<file path="config.mk">
export PLATFORM = asap7
export DESIGN_NAME = udt_rx_state_gate
export DESIGN_NICKNAME = d
export VERILOG_FILES = /design/src/rtl/udt_rx_state_gate.sv
export SDC_FILE = /design/constraint.sdc
export NUM_CORES = 1
export LEC_CHECK = 0
export ABC_AREA = 1
export BUFFER_PORTS_ARGS = -buffer_cell BUFx2_ASAP7_75t_R
export CAP_MARGIN = 15
export CELL_PAD_IN_SITES_DETAIL_PLACEMENT = 1
export CELL_PAD_IN_SITES_GLOBAL_PLACEMENT = 1
export CORE_MARGIN = 2
export CORE_UTILIZATION = 43
export CORNER = BC
export CTS_CLUSTER_DIAMETER = 50
export DETAILED_ROUTE_END_ITERATION = 10
export PLACE_DENSITY = 0.78
export SLEW_MARGIN = 15
export SYNTH_ARGS = -nofsm -noshare
export SYNTH_HDL_FRONTEND = slang
export SYNTH_SLANG_ARGS = --single-unit
</file>
<file path="constraint.sdc">
# times in ps, capacitances in fF
create_clock -name rx_axis_aclk -period 230 [get_ports rx_axis_aclk]
set_input_delay 34.5 -clock rx_axis_aclk [delete_from_list [all_inputs] [get_ports rx_axis_aclk]]
set_output_delay 34.5 -clock rx_axis_aclk [all_outputs]
set_load 2 [all_outputs]
</file>
<file path="src/rtl/udt_rx_state_gate.sv">
// rtl/udt_rx_state_gate.sv - UDT receive-side socket-state gate with 2-entry skid buffer
//
// Opens or closes the user RX AXI-Stream port according to the UDT socket
// state, only ever on packet boundaries, so the user sees whole packets.
//
// Optional feature macro: RX_DROP_EN
//   defined   : while CLOSED the core is drained (tready=1) and beats are
//               discarded; discarded packets are counted in drop_cnt_o.
//   undefined : while CLOSED the core is back-pressured; drop_cnt_o = 0.
//
// Ports:
//   rx_axis_aclk, rx_axis_aresetn   clock, asynchronous active-low reset
//   udt_state_i, state_valid_i      socket state code and its valid strobe
//   s_axis_*                        beats from the UDT core
//   m_axis_*                        beats to the user
//   conn_o                          gate is OPEN or DRAIN
//   pkt_cnt_o                       delivered packets (wrapping)
//   drop_cnt_o                      discarded packets (wrapping)

module udt_rx_state_gate #(
  parameter logic [31:0] CONNECT    = 32'h0000_0001,
  parameter logic [31:0] CLOSE      = 32'h0000_0002,
  parameter int          DATA_WIDTH = 32
) (
  input  logic                  rx_axis_aclk,
  input  logic                  rx_axis_aresetn,
  input  logic [31:0]           udt_state_i,
  input  logic                  state_valid_i,
  input  logic [DATA_WIDTH-1:0] s_axis_tdata_i,
  input  logic                  s_axis_tvalid_i,
  input  logic                  s_axis_tlast_i,
  output logic                  s_axis_tready_o,
  output logic [DATA_WIDTH-1:0] m_axis_tdata_o,
  output logic                  m_axis_tvalid_o,
  output logic                  m_axis_tlast_o,
  input  logic                  m_axis_tready_i,
  output logic                  conn_o,
  output logic [15:0]           pkt_cnt_o,
  output logic [15:0]           drop_cnt_o
);

  typedef enum logic [1:0] {
    ST_CLOSED = 2'd0,
    ST_OPEN   = 2'd1,
    ST_DRAIN  = 2'd2
  } gate_state_t;

  gate_state_t           state_q, state_d;
  logic                  pend_q, pend_d;
  logic                  in_pkt_q, in_pkt_d;
  logic [1:0]            cnt_q;
  logic [DATA_WIDTH-1:0] head_data_q, tail_data_q;
  logic                  head_last_q, tail_last_q;
  logic [15:0]           pkt_cnt_q;

  logic pass, skid_full, closed_ready;
  logic s_acc, tlast_acc, push, pop;
  logic is_conn, is_close;

  assign pass      = (state_q != ST_CLOSED);
  assign skid_full = (cnt_q == 2'd2);

`ifdef RX_DROP_EN
  assign closed_ready = 1'b1;
`else
  assign closed_ready = 1'b0;
`endif

  // Ready depends on registered state only; reset forces it low.
  assign s_axis_tready_o = rx_axis_aresetn & (pass ? !skid_full : closed_ready);

  assign s_acc     = s_axis_tvalid_i & s_axis_tready_o;
  assign tlast_acc = s_acc & s_axis_tlast_i;
  assign push      = s_acc & pass;
  assign pop       = m_axis_tvalid_o & m_axis_tready_i;

  assign is_conn  = state_valid_i && (udt_state_i == CONNECT);
  assign is_close = state_valid_i && (udt_state_i == CLOSE);

  // Packet-boundary decisions look at in_pkt as it will be after this cycle,
  // so a first beat accepted alongside CLOSE/CONNECT is never split.
  assign in_pkt_d = s_acc ? !s_axis_tlast_i : in_pkt_q;

  always_comb begin
    state_d = state_q;
    pend_d  = pend_q;
    unique case (state_q)
      ST_CLOSED: begin
        if (is_conn) begin
          pend_d = 1'b1;
        end else if (is_close) begin
          pend_d = 1'b0;
        end
        if ((is_conn || (pend_q && !is_close)) && !in_pkt_d) begin
          state_d = ST_OPEN;
          pend_d  = 1'b0;
        end
      end
      ST_OPEN: begin
        pend_d = 1'b0;
        if (is_close) begin
          state_d = in_pkt_d ? ST_DRAIN : ST_CLOSED;
        end
      end
      ST_DRAIN: begin
        pend_d = 1'b0;
        if (is_conn) begin
          state_d = ST_OPEN;
        end else if (tlast_acc) begin
          state_d = ST_CLOSED;
        end
      end
      default: begin
        state_d = ST_CLOSED;
        pend_d  = 1'b0;
      end
    endcase
  end

  always_ff @(posedge rx_axis_aclk or negedge rx_axis_aresetn) begin
    if (!rx_axis_aresetn) begin
      state_q  <= ST_CLOSED;
      pend_q   <= 1'b0;
      in_pkt_q <= 1'b0;
    end else begin
      state_q  <= state_d;
      pend_q   <= pend_d;
      in_pkt_q <= in_pkt_d;
    end
  end

  // Skid buffer: head is always the beat presented to the user.
  always_ff @(posedge rx_axis_aclk or negedge rx_axis_aresetn) begin
    if (!rx_axis_aresetn) begin
      cnt_q       <= 2'd0;
      head_data_q <= '0;
      head_last_q <= 1'b0;
      tail_data_q <= '0;
      tail_last_q <= 1'b0;
    end else begin
      unique case (cnt_q)
        2'd0: begin
          if (push) begin
            head_data_q <= s_axis_tdata_i;
            head_last_q <= s_axis_tlast_i;
            cnt_q       <= 2'd1;
          end
        end
        2'd1: begin
          if (push && pop) begin
            head_data_q <= s_axis_tdata_i;
            head_last_q <= s_axis_tlast_i;
          end else if (push) begin
            tail_data_q <= s_axis_tdata_i;
            tail_last_q <= s_axis_tlast_i;
            cnt_q       <= 2'd2;
          end else if (pop) begin
            cnt_q <= 2'd0;
          end
        end
        2'd2: begin
          if (pop) begin
            head_data_q <= tail_data_q;
            head_last_q <= tail_last_q;
            cnt_q       <= 2'd1;
          end
        end
        default: cnt_q <= 2'd0;
      endcase
    end
  end

  always_ff @(posedge rx_axis_aclk or negedge rx_axis_aresetn) begin
    if (!rx_axis_aresetn) begin
      pkt_cnt_q <= 16'd0;
    end else if (pop && m_axis_tlast_o) begin
      pkt_cnt_q <= pkt_cnt_q + 16'd1;
    end
  end

`ifdef RX_DROP_EN
  logic [15:0] drop_cnt_q;
  always_ff @(posedge rx_axis_aclk or negedge rx_axis_aresetn) begin
    if (!rx_axis_aresetn) begin
      drop_cnt_q <= 16'd0;
    end else if (tlast_acc && !pass) begin
      drop_cnt_q <= drop_cnt_q + 16'd1;
    end
  end
  assign drop_cnt_o = drop_cnt_q;
`else
  assign drop_cnt_o = 16'd0;
`endif

  assign m_axis_tvalid_o = (cnt_q != 2'd0);
  assign m_axis_tdata_o  = head_data_q;
  assign m_axis_tlast_o  = head_last_q & m_axis_tvalid_o;
  assign conn_o          = pass;
  assign pkt_cnt_o       = pkt_cnt_q;

endmodule

</file>
==> results of run 1 <==
==> logic make-up after synthesis <==
kind of cell,synth area share (%)
flip-flops,47.2
buffers and inverters,8.91
other,0.124
AND/OR/NAND/NOR,23.6
AO/OA/AOI/OAI,17.0
XOR/XNOR,3.18
==> worst max-delay path: cells and delay by family (launching register included) <==
| family | cells | cell delay (ps) |
|---|---|---|
| compound gates | 2 | 49 |
| buf+inv | 2 | 36 |
| flops | 1 | 50 |
| simple gates | 4 | 53 |
==> worst paths after layout <==
check,startpoint,to,slack (ps),depth (start not counted)
worst min register to register,in_pkt_q,in_pkt_q,40,1
worst max-delay path,cnt_q[1],m_axis_tdata_o[10],5,8
worst max register to register,cnt_q[1],m_axis_tdata_o[10],5,8
worst min-delay path,s_axis_tlast_i,tail_last_q,2,2
min in group asynchronous,rx_axis_aresetn,m_axis_tdata_o[31],10,2
max in group asynchronous,rx_axis_aresetn,pkt_cnt_o[14],160,2
==> power by group through the flow <==
stage | sequential, mW | clock, mW | combinational [mW]
after floorplan | 0.794 | 0 | 0.642
after CTS | 0.788 | 0.445 | 0.850
after global placement | 0.800 | 0 | 0.822
after global routing | 0.790 | 0.461 | 0.907
final | 0.783 | 0.437 | 0.858
after detailed placement | 0.804 | 0 | 0.834
==> per-layer routing <==
metal | vias up | wire [um]
M1 | 1952 | -
M2 | 2645 | 547
M3 | 263 | 748
M4 | 78 | 188
M5 | 0 | 83
M6 | 0 | 0
M7 | - | 0
==> synth_stat cells <==
cell type	n	area (um2)
OA21x2	36	3.67
AO21x1	50	4.37
NAND2x2	3	0.437
INVx1	64	2.80
INVx2	2	0.117
AO21x2	20	2.04
BUFx12f	3	0.787
TIELOx1	1	0.0437
AOI211x1	1	0.175
NOR2x1	96	8.40
AND3x1	6	0.525
BUFx2	26	1.90
AOI21x1	8	0.933
AND2x2	6	0.525
NOR3x1	1	0.160
NAND3x2	1	0.292
OAI21x1	7	0.816
NAND3x1	6	0.962
BUFx3	8	0.700
TIEHIx1	1	0.0437
DFFASRHQNx1	88	33.4
AND4x1	3	0.306
NAND2x1	51	4.46
NOR2x2	3	0.437
OR2x2	1	0.0875
AND5x1	1	0.117
XOR2x2	14	2.25
==> final cells by class <==
| type | count | area, um2 | share of cell area [%] |
|---|---|---|---|
| tap | 92 | 2.68 | 2.98 |
| tie | 104 | 4.55 | 5.06 |
| sequential | 88 | 33.4 | 37.1 |
| inverter | 66 | 2.92 | 3.24 |
| multi-input combinational | 314 | 31.1 | 34.6 |
| timing repair buffer | 170 | 13.0 | 14.5 |
| clock buffer | 16 | 2.26 | 2.51 |
==> what timing repair did <==
item,CTS,global route
resized for setup,0,3
hold buffers,33,0
setup endpoints to repair,0,15
endpoints found under the hold margin,33,0
setup buffers,0,8
==> sequential cells by signal, indices dropped and copies added, names as in the netlist <==
name	flops
state_q	2
m_axis_tdata_o	32
tail_last_q	1
pend_q	1
pkt_cnt_o	16
tail_data_q	32
cnt_q	2
head_last_q	1
in_pkt_q	1
==> per-stage QoR <==
step                      worst slack, ps  cells  util, %
after floorplan                      18.5    609        -
after global placement               17.5    793     53.3
after detailed placement             8.64    793     53.3
after CTS                            5.06    842     56.2
after global routing                0.791    850     56.8
final                                5.16    850     56.8
==> flow_metrics.tcl, run 1 <==
set metrics [dict create \
    path_max_fanout 39 \
    die_h_um 16.8 \
    crit_type "flip-flop to flip-flop" \
    status "finished clean" \
    area_delta_synth_final_pct 27.1 \
    grt_overflow 0 \
    grtUsagem3_pct 13.9 \
    cts_tree "built" \
    start_util_pct 44.7 \
    yosysWarnings 1 \
    diodes 0 \
    cpMaxStageDelayCell "DFFASRHQNx1" \
    p_clk_share_pct 21.0 \
    swShare_pct 33.8 \
    layout_commonest_cell "BUFx2" \
    drt_iter0_markers 97 \
    power.density_nw_per_um2 23100 \
    skew_ps 3.38 \
    cts_buffer_depth 2 \
    post_drt_wl_per_cell_um 1.84 \
    ys_seq_area_share_pct 47.2 \
    finalWeightedCongestion 0.545 \
    intPower_mw 1.38 \
    drt-total-wl_um 1570 \
    core-area_um2 158 \
    syn_inst 507 \
    finalHoldViolations 0 \
    die-area_um2 283 \
    ir_worst_vdd_mv 5.10 \
    ys_seq_elements 88 \
    cpPeakStageDelay_ps 50 \
    grt_pass1_wl_um 2480 \
    dpl_cell_area_um2 84.4 \
    synthesis.area_um2 70.7 \
    drtPass1Iterations 4 \
    path_clk_slew_ps 19 \
    final_antenna_net_count 0 \
    synth_cell_types 27 \
    rsz0062_at_grt "no" \
    cts_buffers 9 \
    fillCellCount 1182 \
    use_m4_pct 3.73 \
    worst_path_most_repeated_cell "NOR2x2" \
    dp_hpwl_um 1200 \
    fin_area_um2 89.9 \
    critical_path.cell_chain "INVx2, NAND2x2, NAND3x2, NOR2x2, OA21x2, NOR2x2, BUFx10, AO21x2" \
    clockRootBuffer "BUFx4" \
    worst_setup_path_end_kind "flip-flop" \
    p_leak_nw 46.0 \
    grt_use_m2_pct 12.5 \
    num_rows 46 \
    comb_power_share_pct 41.3 \
    track_usage_pct 6.78 \
    layout_common_cells "154 x BUFx2, 96 x NOR2x1, 88 x DFFASRHQNx1, 88 x TIEHIx1, 64 x INVx1" \
    fmax_mhz 4450 \
    layout_min_cycle_time_ps 225 \
    crit_required_ps 265 \
    hold_slack_ps 2.45 \
    hp-class "input pin to flip-flop" \
    gr-max-usage-layer "M3" \
    portBuffers 121 \
    fp.dieW_um 16.8 \
    vias_per_cell 5.81 \
    fin_nets 823 \
    drive_gt1_share_pct 36.1 \
    avgSynthCellArea_um2 0.139 \
    p_switching_mw 0.702 \
    grt_pass1_vias 5002 \
    htree_levels 3 \
    maxSlewHeadroom_pct 43.0 \
    crit_arrival_ps 260 \
    max_slew.worst_pin.slew_ps 183 \
    maxSlewViolCount 0 \
    min_period_over_period_pct 97.8 \
    maxCapViolations 0 \
    worstSetupStartpointType "flip-flop" \
    drc_errors 0 \
    power_mw 2.08 \
    grt_max_degree 89 \
    num_vias 4938 \
    setup_tns_ps 0 \
    clock_latency_ps 48 \
    ioPinCount 138 \
    cts_num_sinks 88 \
    setup_viol 0 \
    p_seq_share_pct 37.7 \
]
Note: power is estimated with default switching activity, not from simulation.
==> run 2, diff against run 1 <==
CORE_MARGIN = default   (was 2)
CORE_UTILIZATION = 46   (was 43)
PLACE_DENSITY = 0.83   (was 0.78)
clock period = 270 ps   (was 230 ps; I/O delays follow)
==> run 2 against run 1 <==
- clock skew fell by 0.30 ps
- first-iteration DRC count fell by 10%
- count of clock-buffer cells in the layout did not move
- routed wire length fell by 13%
- die area fell by 27%
- via count fell by 3.6%
==> flow_metrics.tcl, run 2 (synthesis results as in run 1) <==
set metrics [dict create \
    status "finished clean" \
    start_util_pct 47.1 \
    htree_levels 3 \
    fin_nets 782 \
    worstSetupStartpointType "flip-flop" \
    layout_common_cells "121 x BUFx2, 96 x NOR2x1, 88 x DFFASRHQNx1, 88 x TIEHIx1, 64 x INVx1" \
    final_util_pct 57.6 \
    skew_ps 3.08 \
    cts_resized 0 \
    drt_iter0_markers 87 \
    p_clk_share_pct 21.4 \
    p_seq_share_pct 38.5 \
    cts_buffers 9 \
    finalHoldViolations 0 \
    fmax_mhz 4040 \
    reg2reg_to "m_axis_tdata_o[1]" \
    vias_per_cell 5.90 \
    drtPass1Iterations 2 \
    drt-total-wl_um 1360 \
    worst-r2r-setup-slack_ps 22 \
    dpl_cell_area_um2 84.2 \
    setup_viol 0 \
    max_slew.worst_pin.slew_ps 196 \
    maxSlewHeadroom_pct 38.7 \
    track_usage_pct 8.32 \
    fillCellCount 1136 \
    die-area_um2 207 \
    maxSlewViolCount 0 \
    cts_tree "built" \
    die_h_um 14.4 \
    ir_worst_vdd_mv 4.48 \
    clockRootBuffer "BUFx4" \
    crit_arrival_ps 291 \
    hold_buffers 0 \
    portBuffers 121 \
    crit_end "m_axis_tdata_o[1]" \
    fin_area_um2 86.5 \
    p_leak_nw 43.3 \
    seq_area_um2 33.4 \
    grt_pass1_vias 4943 \
    path_clk_slew_ps 19 \
    power.density_nw_per_um2 20100 \
    path_max_fanout 66 \
    fp.dieW_um 14.4 \
    area_delta_synth_final_pct 22.3 \
    grt_pass1_wl_um 2270 \
    worstRegToRegCells 5 \
    num_rows 45 \
    cts_setup_buffers 0 \
    drt-m2-wl_um 483 \
    routed-wl-m3_um 683 \
    swShare_pct 33.7 \
    intPower_mw 1.15 \
    drive_gt1_share_pct 32.4 \
    rsz0062_at_grt "no" \
    multi_input_area_um2 31.0 \
    grt_overflow 0 \
    cts_buffer_depth 2 \
    crit_start "cnt_q[0]" \
    diodes 0 \
    layout_min_cycle_time_ps 248 \
    ioPinCount 138 \
    hp-class "input pin to flip-flop" \
    setup_tns_ps 0 \
    comb_power_share_pct 40.0 \
    finalWeightedCongestion 0.549 \
    clock_latency_ps 48 \
    cts_num_sinks 88 \
    p_switching_mw 0.585 \
    crit_required_ps 314 \
    drc_errors 0 \
    min-delay-start "m_axis_tready_i" \
    grt_max_degree 89 \
    dp_hpwl_um 1060 \
    worst_setup_path_end_kind "flip-flop" \
    r2r-start "cnt_q[0]" \
    power_mw 1.74 \
    final_antenna_net_count 0 \
    dp.cells 791 \
    min_period_over_period_pct 91.7 \
    maxCapViolations 0 \
    core-area_um2 150 \
    crit_type "flip-flop to flip-flop" \
    post_drt_wl_per_cell_um 1.68 \
    num_vias 4762 \
    final_cells 807 \
    layout_commonest_cell "BUFx2" \
    wl_m4_um 120 \
]
[run 2: cell count changes in the layout (fill, tap and decap cells not counted)]
cell	before	now
BUFx10	1	0
BUFx3	10	3
BUFx2	154	121
AND3x4	1	0
AND3x1	4	5
[run 2: final cells by class]
| cell class | count | share of cell area [%] |
|---|---|---|
| tie | 104 | 5.26 |
| multi-input combinational | 314 | 35.8 |
| inverter | 66 | 3.37 |
| tap | 90 | 3.03 |
| sequential | 88 | 38.6 |
| clock buffer | 16 | 2.61 |
| timing repair buffer | 129 | 11.3 |
[run 2: how the worst min path moves through the flow]
stage | cells past startpoint | end
final | 2 | cnt_q[1]
after global routing | 2 | cnt_q[1]
after detailed placement | 1 | pkt_cnt_o[8]
after global placement | 1 | in_pkt_q
after CTS | 2 | cnt_q[1]
after floorplan | 0 | cnt_q[0]
[run 2: stage by stage]
step | hold WS (ps) | setup slack [ps]
after floorplan | 23.6 | 58.5
after global placement | 39.5 | 47.6
after CTS | 3.15 | 37.6
after global routing | 1.64 | 24.0
after detailed placement | 39.5 | 40.9
final | 4.62 | 22.5
[run 2: critical path, stage by stage, from the launching register on]
cell and delay (ps):
DFFASRHQNx1 59, NAND2x2 21, BUFx3 55, OA21x2 35
NOR2x1 9, AO21x2 18
[run 2: routing by layer]
layer	vias up	share of wire, %	global-route usage (%)
M3	241	50	17.0
M1	1870	-	-
M5	0	5.1	3.77
M7	-	0	0
M6	0	0	0
M2	2571	36	16.7
M4	80	8.8	3.35
[run 2: power by group through the flow]
stage,Sequential [mW],Combinational [mW],Clock (mW)
floorplan,0.676,0.547,0
global placement,0.682,0.696,0
detailed placement,0.684,0.705,0
CTS,0.671,0.707,0.378
global route,0.676,0.736,0.394
finish,0.670,0.696,0.373
==> run 3, diff against run 2 <==
ABC_AREA = default   (was 1)
CORE_UTILIZATION = 38   (was 46)
PLACE_DENSITY = 0.74   (was 0.83)
clock period = 225 ps   (was 270 ps; I/O delays follow)
==> run 3 against run 2 <==
- cell area shrank 1.5%
- largest cell class unchanged
- non-clock buffer count rose by 53
- via count grew 3.2%
- combinational power up 28%
- synthesized area decreased by 7.7%
- clock power is 3% lower
- critical endpoint is now pkt_cnt_o[15]
- largest power group is now registers
==> flow_metrics.tcl, run 3 <==
set metrics [dict create \
    status "finished clean" \
    die-area_um2 228 \
    comb_power_share_pct 38.2 \
    synth_common_cells "88 x DFFASRHQNx1, 61 x INVx1, 38 x AO21x1, 38 x BUFx2, 37 x NOR2x1" \
    seq_area_um2 33.4 \
    cts_num_sinks 88 \
    finalWeightedCongestion 0.543 \
    drt-total-wl_um 1480 \
    min_period_over_period_pct 97.1 \
    maxSlewViolCount 0 \
    p_clk_share_pct 15.6 \
    synth_cell_types 29 \
    clock_latency_ps 48 \
    rsz0062_at_grt "no" \
    worstRegToRegCells 6 \
    avgSynthCellArea_um2 0.147 \
    drive_gt1_share_pct 37.8 \
    yosysWarnings 1 \
    synth.top_cells.by_area "DFFASRHQNx1 51%, AOI21x1 6.3%, OA211x2 6.1%" \
    track_usage_pct 8.10 \
    die_h_um 15.1 \
    crit_arrival_ps 254 \
    post_drt_wl_per_cell_um 1.86 \
    swShare_pct 34.8 \
    hold_path_end "cnt_q[1]" \
    drt_iter0_markers 100 \
    synth_ff_type "DFFASRHQNx1" \
    maxCapViolations 0 \
    syn_inst 444 \
    layout_min_cycle_time_ps 218 \
    dp_hpwl_um 1100 \
    area_delta_synth_final_pct 30.6 \
    vias_per_cell 6.15 \
    p_seq_share_pct 46.2 \
    worst-r2r-setup-slack_ps 7 \
    path_clk_slew_ps 19 \
    synth-async-reset-ratio_pct 100 \
    hold_slack_ps 7.73 \
    synth_top_cell_area_share_pct 51.1 \
    diodes 0 \
    layout_commonest_cell "BUFx2" \
    ys_seq_elements 88 \
    crit_start "cnt_q[0]" \
    cts_buffers 9 \
    p_switching_mw 0.809 \
    synth_top_area_cell "DFFASRHQNx1" \
    grt_overflow 0 \
    multi_input_area_um2 26.2 \
    setup_tns_ps 0 \
    min-delay-start "m_axis_tready_i" \
    grt_max_degree 89 \
    fillCellCount 1211 \
    synthesis.area_um2 65.3 \
    num_vias 4913 \
    grt_pass1_wl_um 2390 \
    path_max_fanout 4 \
    fmax_mhz 4580 \
    yosys.cell_count.top_type "DFFASRHQNx1" \
    ioPinCount 138 \
    r2r-start "cnt_q[0]" \
    final_antenna_net_count 0 \
    ir_worst_vdd_mv 4.47 \
    portBuffers 121 \
    num_rows 48 \
    skew_ps 2.71 \
    crit_type "flip-flop to flip-flop" \
    power_mw 2.33 \
    grt_pass1_vias 4954 \
    hp-class "input pin to flip-flop" \
    maxSlewHeadroom_pct 61.1 \
    intPower_mw 1.52 \
    reg2reg_to "pkt_cnt_o[15]" \
    power.density_nw_per_um2 27300 \
    worstSetupStartpointType "flip-flop" \
    fin_nets 769 \
    worst_setup_path_end_kind "flip-flop" \
    final_cells 799 \
    cts_tree "built" \
    drtPass1Iterations 3 \
    setup_viol 0 \
    dp.cells 749 \
    core-area_um2 169 \
    ys_seq_area_share_pct 51.1 \
    finalHoldViolations 0 \
    layout_common_cells "154 x BUFx2, 88 x DFFASRHQNx1, 88 x TIEHIx1, 61 x INVx1, 38 x AO21x1" \
    max_slew.worst_pin.slew_ps 124 \
    clockRootBuffer "BUFx4" \
    drc_errors 0 \
    p_leak_nw 41.2 \
    crit_required_ps 260 \
    cts_buffer_depth 2 \
    fp.dieW_um 15.1 \
    htree_levels 3 \
    holdPathStages 3 \
    start_util_pct 38.5 \
]
## run 3: cell count changes after synthesis, moves of 13 or more
cell,before,now
AO21x2,20,1
AOI21x1,8,35
NAND2x1,51,36
NOR2x1,96,37
OA211x2,0,34
OA21x2,36,7
XNOR2x2,0,13
XOR2x2,14,0
## run 3: per-layer routing
layer | routed length (um) | up-vias | track usage, %
M1 | - | 1862 | -
M2 | 537 | 2721 | 16.4
M3 | 731 | 256 | 16.4
M4 | 144 | 74 | 3.55
M5 | 71 | 0 | 3.34
M6 | 0 | 0 | 0
M7 | 0 | - | 0
## run 3: critical path, cell delays in order, from the launching register on
cell,delay [ps]
DFFASRHQNx1,45
AO21x2,22
OR5x1,36
OR5x1,37
OR4x2,37
NOR2x1,12
XNOR2x1,16
## run 3: cell families after synthesis
| family | after synthesis | synth area share, % |
|---|---|---|
| compound gates | 120 | 19.6 |
| simple gates | 119 | 17.0 |
| buf+inv | 101 | 8.69 |
| flops | 88 | 51.1 |
| xor+xnor | 14 | 3.46 |
| other cells | 2 | 0.134 |
## run 3: what timing repair did
item	4_1_cts	5_1_grt
hold buffers	32	1
gates resized for setup	0	0
pin swaps	1	1
hold endpoints to repair	33	1
setup buffers	0	2
setup endpoints to repair	1	1
## run 3: how the worst max path moves through the flow
stage | endpoint | slack (ps) | cells after the start
finish | pkt_cnt_o[15] | 7 | 6
global route | pkt_cnt_o[15] | 2 | 6
CTS | pkt_cnt_o[15] | 0.7 | 6
detailed placement | pkt_cnt_o[15] | 3 | 6
global placement | pkt_cnt_o[15] | 6 | 6
floorplan | pkt_cnt_o[15] | -21 | 8
## run 3: area by class of cell
cell class              count  area share (%)
flip-flops and latches     88            39.1
multi-input cells         253            30.8
repair buffers            182            16.4
tie cells                 104            5.34
well taps                  96            3.28
inverters                  61            3.13
clock buffers              11            1.56
clock inverters             4           0.393
## run 3: through the flow
stage	util, %	instance area [um2]	worst slack [ps]
2_1_floorplan	-	69.7	-21.5
3_3_place_gp	47.8	81.0	6.00
3_5_place_dp	47.8	81.0	2.94
4_1_cts	50.2	85.0	0.742
5_1_grt	50.3	85.2	2.00
6_report	50.3	85.2	6.53
## run 3: power by group through the flow
stage | sequential [mW] | combinational, mW | clock [mW]
2_1_floorplan | 1.08 | 0.592 | 0
3_3_place_gp | 1.09 | 0.871 | 0
3_5_place_dp | 1.09 | 0.883 | 0
4_1_cts | 1.08 | 0.898 | 0.370
5_1_grt | 1.09 | 0.937 | 0.386
6_report | 1.07 | 0.890 | 0.363
